**config.mk**
```make
export PLATFORM = ihp-sg13g2
export DESIGN_NAME = irs3_readout_ctrl
export DESIGN_NICKNAME = d
export VERILOG_FILES = /design/src/rtl/irs3_pkg.sv /design/src/rtl/irs3_addr_stepper.sv /design/src/rtl/irs3_readout_ctrl.sv
export SDC_FILE = /design/constraint.sdc
export NUM_CORES = 1
export LEC_CHECK = 0
export ABC_AREA = 1
export BUFFER_PORTS_ARGS = -buffer_cell sg13g2_buf_2
export CORE_AREA = 18 18 116 119
export DETAILED_ROUTE_END_ITERATION = 16
export DIE_AREA = 0 0 134 137
export GPL_TIMING_DRIVEN = 0
export PLACE_DENSITY = 0.76
export SLEW_MARGIN = 20
export SYNTH_ARGS = -nofsm -noshare
export SYNTH_HDL_FRONTEND = slang
export SYNTH_SLANG_ARGS = --single-unit
```
**constraint.sdc**
```tcl
create_clock -name clk_i -period 2.2 [get_ports clk_i]
set_input_delay 0.44 -clock clk_i [delete_from_list [all_inputs] [get_ports clk_i]]
set_output_delay 0.44 -clock clk_i [all_outputs]
set_load 0.005 [all_outputs]
```
**src/rtl/irs3_pkg.sv**
```systemverilog
// Shared types and widths for the IRS3 readout controller and its address stepper.
package irs3_pkg;

    localparam int IRS3_DAT_W = 12;
    localparam int IRS3_SMP_W = 6;
    localparam int IRS3_CH_W  = 3;

    typedef enum logic [2:0] {
        ST_IDLE,
        ST_CLEAR,
        ST_CONV,
        ST_SETTLE,
        ST_CAPTURE,
        ST_PUSH,
        ST_DONE,
        ST_ABORT
    } irs3_state_t;

    function automatic int max3(input int a, input int b, input int c);
        int m;
        m = (a > b) ? a : b;
        return (m > c) ? m : c;
    endfunction

endpackage

```
**src/rtl/irs3_addr_stepper.sv**
```systemverilog
// Channel/sample address counter for the IRS3 readout: steps sample-major, wraps into
// the next channel, flags the final (NCH-1, NSMP-1) address.
module irs3_addr_stepper
    import irs3_pkg::*;
#(
    parameter int NCH  = 8,
    parameter int NSMP = 64
) (
    input  logic                  clk_i,
    input  logic                  rst_n_i,
    input  logic                  clear,
    input  logic                  step,
    output logic [IRS3_CH_W-1:0]  ch,
    output logic [IRS3_SMP_W-1:0] smp,
    output logic                  last
);

    localparam logic [IRS3_CH_W-1:0]  CH_LAST  = IRS3_CH_W'(NCH - 1);
    localparam logic [IRS3_SMP_W-1:0] SMP_LAST = IRS3_SMP_W'(NSMP - 1);

    assign last = (ch == CH_LAST) && (smp == SMP_LAST);

    // Stepping past the last address is refused so the counters never wrap on their own.
    always_ff @(posedge clk_i or negedge rst_n_i) begin
        if (!rst_n_i) begin
            ch  <= '0;
            smp <= '0;
        end else if (clear) begin
            ch  <= '0;
            smp <= '0;
        end else if (step && !last) begin
            if (smp == SMP_LAST) begin
                smp <= '0;
                ch  <= ch + IRS3_CH_W'(1);
            end else begin
                smp <= smp + IRS3_SMP_W'(1);
            end
        end
    end

endmodule

```
**src/rtl/irs3_readout_ctrl.sv**
```systemverilog
// IRS3 digitize-and-readout sequencer: CLR, Wilkinson conversion, then CH/SMP scan streamed out.
// Define IRS3_READOUT_TESTPAT_EN to replace captured DAT with an address-derived test pattern.
module irs3_readout_ctrl
    import irs3_pkg::*;
#(
    parameter int CLR_CYCLES    = 4,
    parameter int CONV_CYCLES   = 4400,
    parameter int SETTLE_CYCLES = 3,
    parameter int NCH           = 8,
    parameter int NSMP          = 64
) (
    input  logic                  clk_i,
    input  logic                  rst_n_i,
    input  logic                  req_i,
    input  logic                  abort_i,
    output logic                  busy_o,
    output logic                  done_o,
    output logic                  irs_clr_o,
    output logic                  irs_start_o,
    output logic                  irs_ramp_o,
    output logic                  irs_doe_o,
    output logic [IRS3_SMP_W-1:0] irs_smp_o,
    output logic [IRS3_CH_W-1:0]  irs_ch_o,
    input  logic [IRS3_DAT_W-1:0] irs_dat_i,
    output logic [IRS3_DAT_W-1:0] dat_o,
    output logic [IRS3_CH_W-1:0]  dat_ch_o,
    output logic [IRS3_SMP_W-1:0] dat_smp_o,
    output logic                  dat_last_o,
    output logic                  dat_valid_o,
    input  logic                  dat_ready_i
);

    localparam int CNT_W = $clog2(max3(CLR_CYCLES, CONV_CYCLES, SETTLE_CYCLES) + 1);
    localparam logic [CNT_W-1:0] CLR_LAST    = CNT_W'(CLR_CYCLES - 1);
    localparam logic [CNT_W-1:0] CONV_LAST   = CNT_W'(CONV_CYCLES - 1);
    localparam logic [CNT_W-1:0] SETTLE_LAST = CNT_W'(SETTLE_CYCLES - 1);

    irs3_state_t            state, state_nxt;
    logic [CNT_W-1:0]       cnt, cnt_nxt;
    logic                   addr_clr, addr_step;
    logic [IRS3_CH_W-1:0]   ch;
    logic [IRS3_SMP_W-1:0]  smp;
    logic                   last;
    logic [IRS3_DAT_W-1:0]  capture_word;

    irs3_addr_stepper #(
        .NCH  (NCH),
        .NSMP (NSMP)
    ) u_stepper (
        .clk_i   (clk_i),
        .rst_n_i (rst_n_i),
        .clear   (addr_clr),
        .step    (addr_step),
        .ch      (ch),
        .smp     (smp),
        .last    (last)
    );

    assign irs_ch_o  = ch;
    assign irs_smp_o = smp;

`ifdef IRS3_READOUT_TESTPAT_EN
    assign capture_word = {ch, smp, 3'b101};
`else
    assign capture_word = irs_dat_i;
`endif

    // The phase counter restarts at zero on every state entry; abort overrides everything,
    // including a handshake completing in the same cycle.
    always_comb begin
        state_nxt = state;
        cnt_nxt   = cnt;
        addr_clr  = 1'b0;
        addr_step = 1'b0;
        if (abort_i && (state != ST_IDLE)) begin
            state_nxt = ST_ABORT;
            cnt_nxt   = '0;
            addr_clr  = 1'b1;
        end else begin
            case (state)
                ST_IDLE: begin
                    if (req_i) begin
                        state_nxt = ST_CLEAR;
                        cnt_nxt   = '0;
                        addr_clr  = 1'b1;
                    end
                end
                ST_CLEAR: begin
                    if (cnt == CLR_LAST) begin
                        state_nxt = ST_CONV;
                        cnt_nxt   = '0;
                    end else begin
                        cnt_nxt = cnt + CNT_W'(1);
                    end
                end
                ST_CONV: begin
                    if (cnt == CONV_LAST) begin
                        state_nxt = ST_SETTLE;
                        cnt_nxt   = '0;
                    end else begin
                        cnt_nxt = cnt + CNT_W'(1);
                    end
                end
                ST_SETTLE: begin
                    if (cnt == SETTLE_LAST) begin
                        state_nxt = ST_CAPTURE;
                        cnt_nxt   = '0;
                    end else begin
                        cnt_nxt = cnt + CNT_W'(1);
                    end
                end
                ST_CAPTURE: state_nxt = ST_PUSH;
                ST_PUSH: begin
                    if (dat_ready_i) begin
                        if (last) begin
                            state_nxt = ST_DONE;
                            addr_clr  = 1'b1;
                        end else begin
                            state_nxt = ST_SETTLE;
                            addr_step = 1'b1;
                        end
                    end
                end
                ST_DONE: state_nxt = ST_IDLE;
                ST_ABORT: begin
                    if (cnt == CLR_LAST) begin
                        state_nxt = ST_IDLE;
                        cnt_nxt   = '0;
                    end else begin
                        cnt_nxt = cnt + CNT_W'(1);
                    end
                end
                default: state_nxt = ST_IDLE;
            endcase
        end
    end

    // Pin outputs are decoded from the next state into flops so the IRS3 sees clean edges.
    always_ff @(posedge clk_i or negedge rst_n_i) begin
        if (!rst_n_i) begin
            state       <= ST_IDLE;
            cnt         <= '0;
            busy_o      <= 1'b0;
            done_o      <= 1'b0;
            irs_clr_o   <= 1'b0;
            irs_start_o <= 1'b0;
            irs_ramp_o  <= 1'b0;
            irs_doe_o   <= 1'b0;
            dat_valid_o <= 1'b0;
        end else begin
            state       <= state_nxt;
            cnt         <= cnt_nxt;
            busy_o      <= (state_nxt != ST_IDLE);
            done_o      <= (state_nxt == ST_DONE);
            irs_clr_o   <= (state_nxt == ST_CLEAR) || (state_nxt == ST_ABORT);
            irs_start_o <= (state_nxt == ST_CONV);
            irs_ramp_o  <= (state_nxt == ST_CONV);
            irs_doe_o   <= (state_nxt == ST_SETTLE) || (state_nxt == ST_CAPTURE) ||
                           (state_nxt == ST_PUSH);
            dat_valid_o <= (state_nxt == ST_PUSH);
        end
    end

    always_ff @(posedge clk_i or negedge rst_n_i) begin
        if (!rst_n_i) begin
            dat_o      <= '0;
            dat_ch_o   <= '0;
            dat_smp_o  <= '0;
            dat_last_o <= 1'b0;
        end else if (state == ST_CAPTURE) begin
            dat_o      <= capture_word;
            dat_ch_o   <= ch;
            dat_smp_o  <= smp;
            dat_last_o <= last;
        end
    end

endmodule

```
==> results of run 1 <==
[per-stage QoR]
stage	cell area [um^2]	hold slack (ns)
floorplan	4650	0.2709
global placement	5140	0.2807
detailed placement	5235	0.2921
CTS	5382	0.3092
global route	5382	0.3275
finish	5382	0.3099
[state kept, by name, indices dropped and copies added (netlist names)]
register / count
irs_doe_o: 1
cnt: 13
done_o: 1
u_stepper.smp: 6
dat_o: 12
irs_clr_o: 1
dat_valid_o: 1
dat_last_o: 1
irs_ramp_o: 1
dat_smp_o: 6
u_stepper.ch: 3
busy_o: 1
dat_ch_o: 3
state: 3
[layer usage]
layer   global-route usage [%]  routed length, um
Metal5                       0                  0
Metal4                       0                133
Metal3                   10.04               3625
Metal2                   15.34               4449
[cells in the mapped netlist, types with 4 or more instances]
cell type  count  area [um^2]
o21ai_1        9        81.65
nor3_2         4        65.32
nand3_1       13        117.9
a21oi_1       18        163.3
nor2_1        37        268.5
and2_1         4        36.29
nand4_1        5        54.43
inv_2          5        36.29
nand2b_1       6        54.43
inv_1         29        157.9
nand2_2        7        76.20
mux2_1        15        272.2
nor2_2        12        130.6
dfrbpq_1      53         2596
nor2b_1        6        54.43
nand2_1       29        210.5
nor3_1        11        99.79
[kinds of logic (layout without fill, tap and decap cells)]
family          Yosys count  in the layout  synth area share, %
flops                    53             53                55.83
simple gates            137            137                25.99
xor+xnor                  2              2               0.6243
mux                      15             15                5.853
buf+inv                  39            118                5.111
compound gates           32             32                6.592
[worst min path at each step]
stage	cells past startpoint	startpoint	to
after floorplan	2	cnt[2]$_DFFE_PN0P_	cnt[2]$_DFFE_PN0P_
after detailed placement	2	dat_smp_o[0]$_DFFE_PN0P_	dat_smp_o[0]$_DFFE_PN0P_
final	2	cnt[3]$_DFFE_PN0P_	cnt[3]$_DFFE_PN0P_
after CTS	2	dat_smp_o[0]$_DFFE_PN0P_	dat_smp_o[0]$_DFFE_PN0P_
after global placement	2	cnt[2]$_DFFE_PN0P_	cnt[2]$_DFFE_PN0P_
after global routing	2	cnt[3]$_DFFE_PN0P_	cnt[3]$_DFFE_PN0P_
[final cells by class]
class                           count  area, um^2  share of cell area [%]
Buffer                              4       32.66                  0.6069
Clock buffer                        9       130.6                   2.428
Clock inverter                      3       16.33                  0.3034
Inverter                           35       205.0                   3.810
Multi-Input combinational cell    186        1816                   33.75
Sequential cell                    53        2596                   48.25
Timing Repair Buffer               67       584.2                   10.86
[worst max-delay path, delay by kind of cell (launching register included)]
kind / cells / cell delay (ns)
AOI/OAI and AO/OA: 1 / 0.07
buffers and inverters: 6 / 0.83
DFF: 1 / 0.26
and+or+nand+nor: 3 / 0.29
[power by group through the flow]
stage | combinational (mW) | sequential (mW) | clock [mW]
floorplan | 0.351 | 1.76 | 0
global placement | 0.613 | 1.76 | 0
detailed placement | 0.638 | 1.77 | 0
CTS | 0.645 | 1.75 | 0.370
global route | 0.708 | 1.77 | 0.402
finish | 0.633 | 1.75 | 0.358
==> run summary, run 1 <==
Outcome: finished clean
Final Non-Filler Cells: 357
CP peak stage delay: 0.26 ns
Worst Setup SP: state[2]$_DFF_PN0_
Vias in the first global route: 2124
Chip Width: 134 um
CTS Hold Buffers Added: 0
Syn. warnings: 1
Die area: 18360 um^2
GP Congestion: 0.4516
Combinational power share: 23.1%
Sequential power share: 63.8%
Layout Utilization: 56.20%
RSZ-0062 raised after global routing: no
WS Path Type: flop to flop
Post-CTS Setup Bufs: 0
I/O Pins: 55
Peak Freq: 635.2 MHz
First-pass GRT wire length: 13.03 mm
Ant. Diodes: 0
H-tree Lvls: 3
Pwr Density: 509.2 nW/um^2
Post-DR vias/cell: 5.695
Max-fanout violation count: 0
CP dominant cell by count: nor2_1
Mean Syn Cell Area: 16.73 um^2
Core Area: 9576 um^2
Worst Path Max Fanout: 8
Syn_nets: 295
Fin nets: 373
Placed cell count: 345
WL final: 8.208 mm
Max-slew headroom: 88.72%
Most common cell after layout, fill and taps aside: buf_2
Worst-margin pin slew: 0.2828 ns
Sequential fraction of the synthesis area: 55.83%
Tmin final: 1.574 ns
Initial antenna violation count: 0
Max-cap violations: 0
Total number of vias: 2033
Final HPWL DP: 6.564 mm
FP Rows: 26
ANT nets after route: 0
Required @ worst endpoint: 2.30 ns
FILL cells: 522
P_leak: 290.1 nW
DRT iter0 DRCs: 81
CTS root buffer: buf_4
Wirelength per Cell: 22.99 um
Total Neg Setup Slack: 0 ns
Area Growth Syn to Fin: 15.72%
Crit-path slowest cell: dfrbpq_1
Setup Viol. Count Final: 0
Crit share post-route: 71.56%
Pin count of the biggest net entering global routing: 9
Post-synth cell types: 28
Share of cells above drive strength 1: 27.17%
Reg clk slew, reported paths: 0.05 ns
Sw Pwr: 620.6 uW
Post-Syn Instances: 278
R2R depth: 10
Worst min path class: flop to flop
CTS tree: built
Post-cts sizing count: 0
Clock power frac: 13.0%
Die height: 137 um
Seq cells post-synth: 53
Starting Density: 48.56%
Most frequent cells in the layout: 56 x buf_2, 53 x dfrbpq_1, 37 x nor2_1
Setup crit end kind: flop
Pre-CTS setup slack: 0.6552 ns
CTS max path bufs: 2
Switching Fraction: 22.65%
Total global-route track usage: 6.212%
DR pass1 iterations: 4
Well tap count: 0
Peak VDD IR: 4.687 mV
Inserted Clock Buffers: 9
Final hold violations: 0
CP cell instances: inv_1, nor2_1, inv_1, nor2_1, buf_2, buf_1, buf_2, buf_1, nor2_1, a21oi_1
Critical path launch point type: flop
CP endpoint: dat_smp_o[3]$_DFFE_PN0P_
Flop2flop setup slack: 0.63 ns
Top FF cell, synth: dfrbpq_1
Power Internal: 2.119 mW
Detailed-route DRC error count: 0
Worst r2r dst: dat_smp_o[3]$_DFFE_PN0P_
Crit path DAT: 1.68 ns
GRT Residual Overflow: 0
Syn Std Cell Area: 4650 um^2
Final worst setup slack: 0.6256 ns
# clock sinks: 53
Final slew viol count: 0
Worst reg2reg startpoint: state[2]$_DFF_PN0_
Worst skew pair latency: 0.23 ns
Final Power: 2.740 mW
IO Port Bufs: 54
Setup Skew: 0.003390 ns
Note: power is estimated with default switching activity, not from simulation.
==> run 2: changes to the inputs <==
- PLACE_DENSITY: 0.76 -> 0.78
- clock period: 2.2 -> 1.41 ns (I/O delays scaled with it)
==> run summary, run 2 (synthesized netlist as in run 1, its figures left out) <==
Outcome: finished clean
P_leak: 283.9 nW
Worst-margin pin slew: 0.2425 ns
Final HPWL DP: 6.577 mm
Tmin final: 1.249 ns
H-tree Lvls: 3
Setup Skew: 0.005738 ns
Vias in the first global route: 2151
Ant. Diodes: 0
Worst Setup SP: state[2]$_DFF_PN0_
Layout Utilization: 56.59%
Area Growth Syn to Fin: 16.54%
First-pass GRT wire length: 13.45 mm
Total global-route track usage: 6.493%
Inserted Clock Buffers: 9
Peak VDD IR: 6.967 mV
Starting Density: 48.56%
Setup Viol. Count Final: 0
Detailed-route DRC error count: 0
IO Port Bufs: 54
Required @ worst endpoint: 1.52 ns
Critical path launch point type: flop
Top Registers: cnt x13, dat_o x12
Initial antenna violation count: 0
WS Path Type: flop to flop
Chip Width: 134 um
RSZ-0062 raised after global routing: no
Crit share post-route: 88.58%
Core Area: 9576 um^2
Max-slew headroom: 90.33%
Post-DR vias/cell: 5.789
CTS root buffer: buf_4
Fin nets: 376
Wirelength per Cell: 23.26 um
I/O Pins: 55
WL final: 8.375 mm
CTS max path bufs: 2
Setup crit end kind: flop
Placed cell count: 345
CP endpoint: dat_o[5]$_DFFE_PN0P_
Most frequent cells in the layout: 59 x buf_2, 53 x dfrbpq_1, 37 x nor2_1
Biggest register: cnt
Well tap count: 0
Max-fanout violation count: 0
Worst reg2reg startpoint: state[2]$_DFF_PN0_
Worst Path Max Fanout: 8
Final Non-Filler Cells: 360
GP Congestion: 0.4465
ANT nets after route: 0
R2R depth: 7
FP Rows: 26
Most common cell after layout, fill and taps aside: buf_2
Share of cells above drive strength 1: 28.33%
Pin count of the biggest net entering global routing: 9
Worst r2r dst: dat_o[5]$_DFFE_PN0P_
Worst skew pair latency: 0.23 ns
Max reg flops: 13
Pwr Density: 795.9 nW/um^2
Final hold violations: 0
Total number of vias: 2084
Die area: 18360 um^2
Final slew viol count: 0
Worst min path class: input port to flop
Reg clk slew, reported paths: 0.05 ns
Flop2flop setup slack: 0.16 ns
GRT Residual Overflow: 0
Crit path DAT: 1.36 ns
DR pass1 iterations: 4
Total Neg Setup Slack: 0 ns
FILL cells: 534
# clock sinks: 53
DRT iter0 DRCs: 83
Max-cap violations: 0
Peak Freq: 800.6 MHz
CTS tree: built
Die height: 137 um
[run 2: changes by cell type in the layout (fill, tap and decap cells not counted), sizes merged]
cell / previous run / this run
buf: 80 / 83
[run 2: repair_timing]
action                     CTS  global route
hold buffers                 0             0
gates resized for setup      0             4
setup buffers                0             3
setup endpoints to repair    0            21
[run 2: report_power, final]
| part | internal [mW] | switching, mW |
|---|---|---|
| Combinational | 0.504 | 0.520 |
| Sequential | 2.58 | 0.154 |
| Clock | 0.242 | 0.316 |
| Total | 3.32 | 0.990 |
[run 2: critical path, stage by stage (launching register included)]
cell and delay [ns]:
dfrbpq_1 0.26, inv_1 0.12, nor2_1 0.07, inv_1 0.05, nor2_1 0.14, buf_1 0.14
buf_2 0.16, mux2_1 0.20
[run 2: final cells by class]
type | instances | area, um^2 | area share (%)
timing repair buffer | 70 | 618.7 | 11.42
sequential | 53 | 2596 | 47.91
multi-input combinational | 186 | 1820 | 33.58
clock inverter | 3 | 16.33 | 0.3013
clock buffer | 9 | 130.6 | 2.410
buffer | 4 | 32.66 | 0.6026
inverter | 35 | 205.0 | 3.783
[run 2: worst min-delay path by stage]
| stage | startpoint | endpoint | slack, ns | depth (start not counted) |
|---|---|---|---|---|
| floorplan | cnt[2]$_DFFE_PN0P_ | cnt[2]$_DFFE_PN0P_ | 0.27 | 2 |
| global placement | cnt[2]$_DFFE_PN0P_ | cnt[2]$_DFFE_PN0P_ | 0.28 | 2 |
| detailed placement | dat_last_o$_DFFE_PN0P_ | dat_last_o$_DFFE_PN0P_ | 0.29 | 2 |
| CTS | irs_dat_i[0] | dat_o[0]$_DFFE_PN0P_ | 0.23 | 2 |
| global route | irs_dat_i[0] | dat_o[0]$_DFFE_PN0P_ | 0.22 | 2 |
| finish | irs_dat_i[0] | dat_o[0]$_DFFE_PN0P_ | 0.24 | 2 |
[run 2: metrics by stage]
stage / instance area (um^2) / power [mW] / setup WS, ns / hold WS, ns
6_report: 5420 / 4.313 / 0.1610 / 0.2435
5_1_grt: 5420 / 4.546 / 0.04161 / 0.2173
4_1_cts: 5382 / 4.318 / 0.06662 / 0.2273
3_5_place_dp: 5235 / 3.764 / -0.07097 / 0.2948
3_3_place_gp: 5140 / 3.702 / 0.1516 / 0.2808
2_1_floorplan: 4650 / 3.293 / 0.3524 / 0.2709
[run 2: layer usage]
layer   vias up  GRT usage [%]  routed length, um
Metal4        0              0                 73
Metal1     1111              -                  -
Metal2      952          16.26               4640
Metal5        -              0                  0
Metal3       21          10.31               3662
==> run 3: changes to the inputs <==
- CELL_PAD_IN_SITES_DETAIL_PLACEMENT: default -> 1
- CELL_PAD_IN_SITES_GLOBAL_PLACEMENT: default -> 1
- CORE_AREA: 18 18 116 119 -> 18 18 129 132
- CTS_CLUSTER_DIAMETER: default -> 200
- DIE_AREA: 0 0 134 137 -> 0 0 147 150
- PLACE_DENSITY: 0.78 -> 0.77
==> run summary, run 3 (synthesized netlist as in run 1, its figures left out) <==
Outcome: finished clean
First-pass GRT wire length: 15.42 mm
Worst skew pair latency: 0.23 ns
Pin count of the biggest net entering global routing: 9
# clock sinks: 53
Final hold violations: 0
Die area: 22050 um^2
Worst Setup SP: state[2]$_DFF_PN0_
CTS root buffer: buf_4
Vias in the first global route: 2313
Initial antenna violation count: 0
Max reg flops: 13
DRT iter0 DRCs: 139
Die height: 150 um
Crit share post-route: 91.37%
Most frequent cells in the layout: 56 x buf_2, 51 x dfrbpq_1, 36 x nor2_1
Peak Freq: 776.2 MHz
Fin nets: 380
Well tap count: 0
Total global-route track usage: 6.186%
Post-DR vias/cell: 5.775
Worst-margin pin slew: 0.2382 ns
Wirelength per Cell: 26.30 um
Max-slew headroom: 90.50%
Worst Path Max Fanout: 8
Critical path's top delay family: buffers and inverters
CTS Hold Buffers Added: 0
GRT Residual Overflow: 0
Total number of vias: 2102
Top Registers: cnt x13, dat_o x12
Tmin final: 1.288 ns
IO Port Bufs: 54
Number of cells on the critical path: 10
Worst reg2reg startpoint: state[2]$_DFF_PN0_
Area Growth Syn to Fin: 17.71%
P_leak: 409.5 nW
DR pass1 iterations: 4
Area after DPL: 5227 um^2
Combinational power share: 24.1%
WL final: 9.575 mm
I/O Pins: 55
Most common cell after layout, fill and taps aside: buf_2
Sequential power share: 62.8%
ANT nets after route: 0
Core Area: 12100 um^2
Starting Density: 38.43%
Crit path DAT: 1.39 ns
Fin Hold WS: 0.2414 ns
H-tree Lvls: 3
R2R depth: 10
CTS max path bufs: 2
Clock power frac: 13.1%
FP Rows: 29
Crit-path slowest cell: dfrbpq_2
Worst min path class: input port to flop
Setup Skew: 0.005087 ns
Chip Width: 147 um
Pwr Density: 795.7 nW/um^2
Layout Utilization: 45.23%
Share of cells above drive strength 1: 28.57%
Biggest register: cnt
Final slew viol count: 0
Hold path startpoint: irs_dat_i[2]
Switching Fraction: 23.31%
Power Internal: 3.340 mW
Max-fanout violation count: 0
CP cell instances: inv_1, nor2_1, inv_1, nor2_2, buf_8, buf_4, buf_2, buf_2, nor2_1, a21oi_1
Total Neg Setup Slack: 0 ns
Peak VDD IR: 5.179 mV
Finished Cell Area: 5474 um^2
FILL cells: 840
Critical path launch point type: flop
CTS tree: built
CP peak stage delay: 0.23 ns
Hold path depth: 2
WS Path Type: flop to flop
RSZ-0062 raised after global routing: yes
Setup crit end kind: flop
Final HPWL DP: 7.584 mm
Inserted Clock Buffers: 9
Setup Viol. Count Final: 0
Detailed-route DRC error count: 0
Max-cap violations: 0
GP Congestion: 0.4937
Ant. Diodes: 0
Required @ worst endpoint: 1.52 ns
Sum of buffers and inverters on the critical path: 6
Reg clk slew, reported paths: 0.05 ns
Sw Pwr: 1.015 mW
[run 3: cell count changes in the layout (fill, tap and decap cells not counted), sizes merged]
cell	change
buf	+4
[run 3: timing repair]
action,4_1_cts,5_1_grt
endpoints found under the setup margin,5,14
hold endpoints to repair,0,0
resized for setup,4,4
setup buffers,0,8
pin swaps,0,3
[run 3: final timing paths]
path	to	slack, ns
min in group asynchronous	state[2]$_DFF_PN0_	0.50
min reg2reg	cnt[2]$_DFFE_PN0P_	0.30
max	dat_ch_o[1]$_DFFE_PN0P_	0.12
max reg2reg	dat_ch_o[1]$_DFFE_PN0P_	0.12
max in group asynchronous	dat_smp_o[2]$_DFFE_PN0P_	0.72
min	dat_o[2]$_DFFE_PN0P_	0.24
[run 3: power groups by stage]
stage	Combinational, mW	Sequential [mW]	Clock [mW]
6_report	1.05	2.74	0.570
3_3_place_gp	0.983	2.75	0
4_1_cts	1.04	2.74	0.596
2_1_floorplan	0.548	2.75	0
3_5_place_dp	1.02	2.76	0
5_1_grt	1.18	2.77	0.646
[run 3: area by class of cell]
| cell class | instances | area, um^2 | area share, % |
|---|---|---|---|
| inverters | 35 | 205.0 | 3.745 |
| clock inverters | 3 | 16.33 | 0.2983 |
| multi-input cells | 186 | 1823 | 33.31 |
| flip-flops and latches | 53 | 2600 | 47.50 |
| repair buffers | 74 | 651.4 | 11.90 |
| plain buffers | 4 | 47.17 | 0.8618 |
| clock buffers | 9 | 130.6 | 2.386 |
[run 3: per-layer routing]
layer	routed length [um]	global-route usage, %
Metal2	5480	16.81
Metal3	4011	8.988
Metal4	83	0
Metal5	0	0
[run 3: metrics by stage]
step | cells | setup WS (ns) | total power, mW
after CTS | 356 | 0.05830 | 4.371
after detailed placement | 344 | -0.2098 | 3.788
after floorplan | 278 | 0.3524 | 3.293
final | 364 | 0.1217 | 4.355
after global routing | 364 | -0.007830 | 4.601
after global placement | 332 | 0.1288 | 3.734
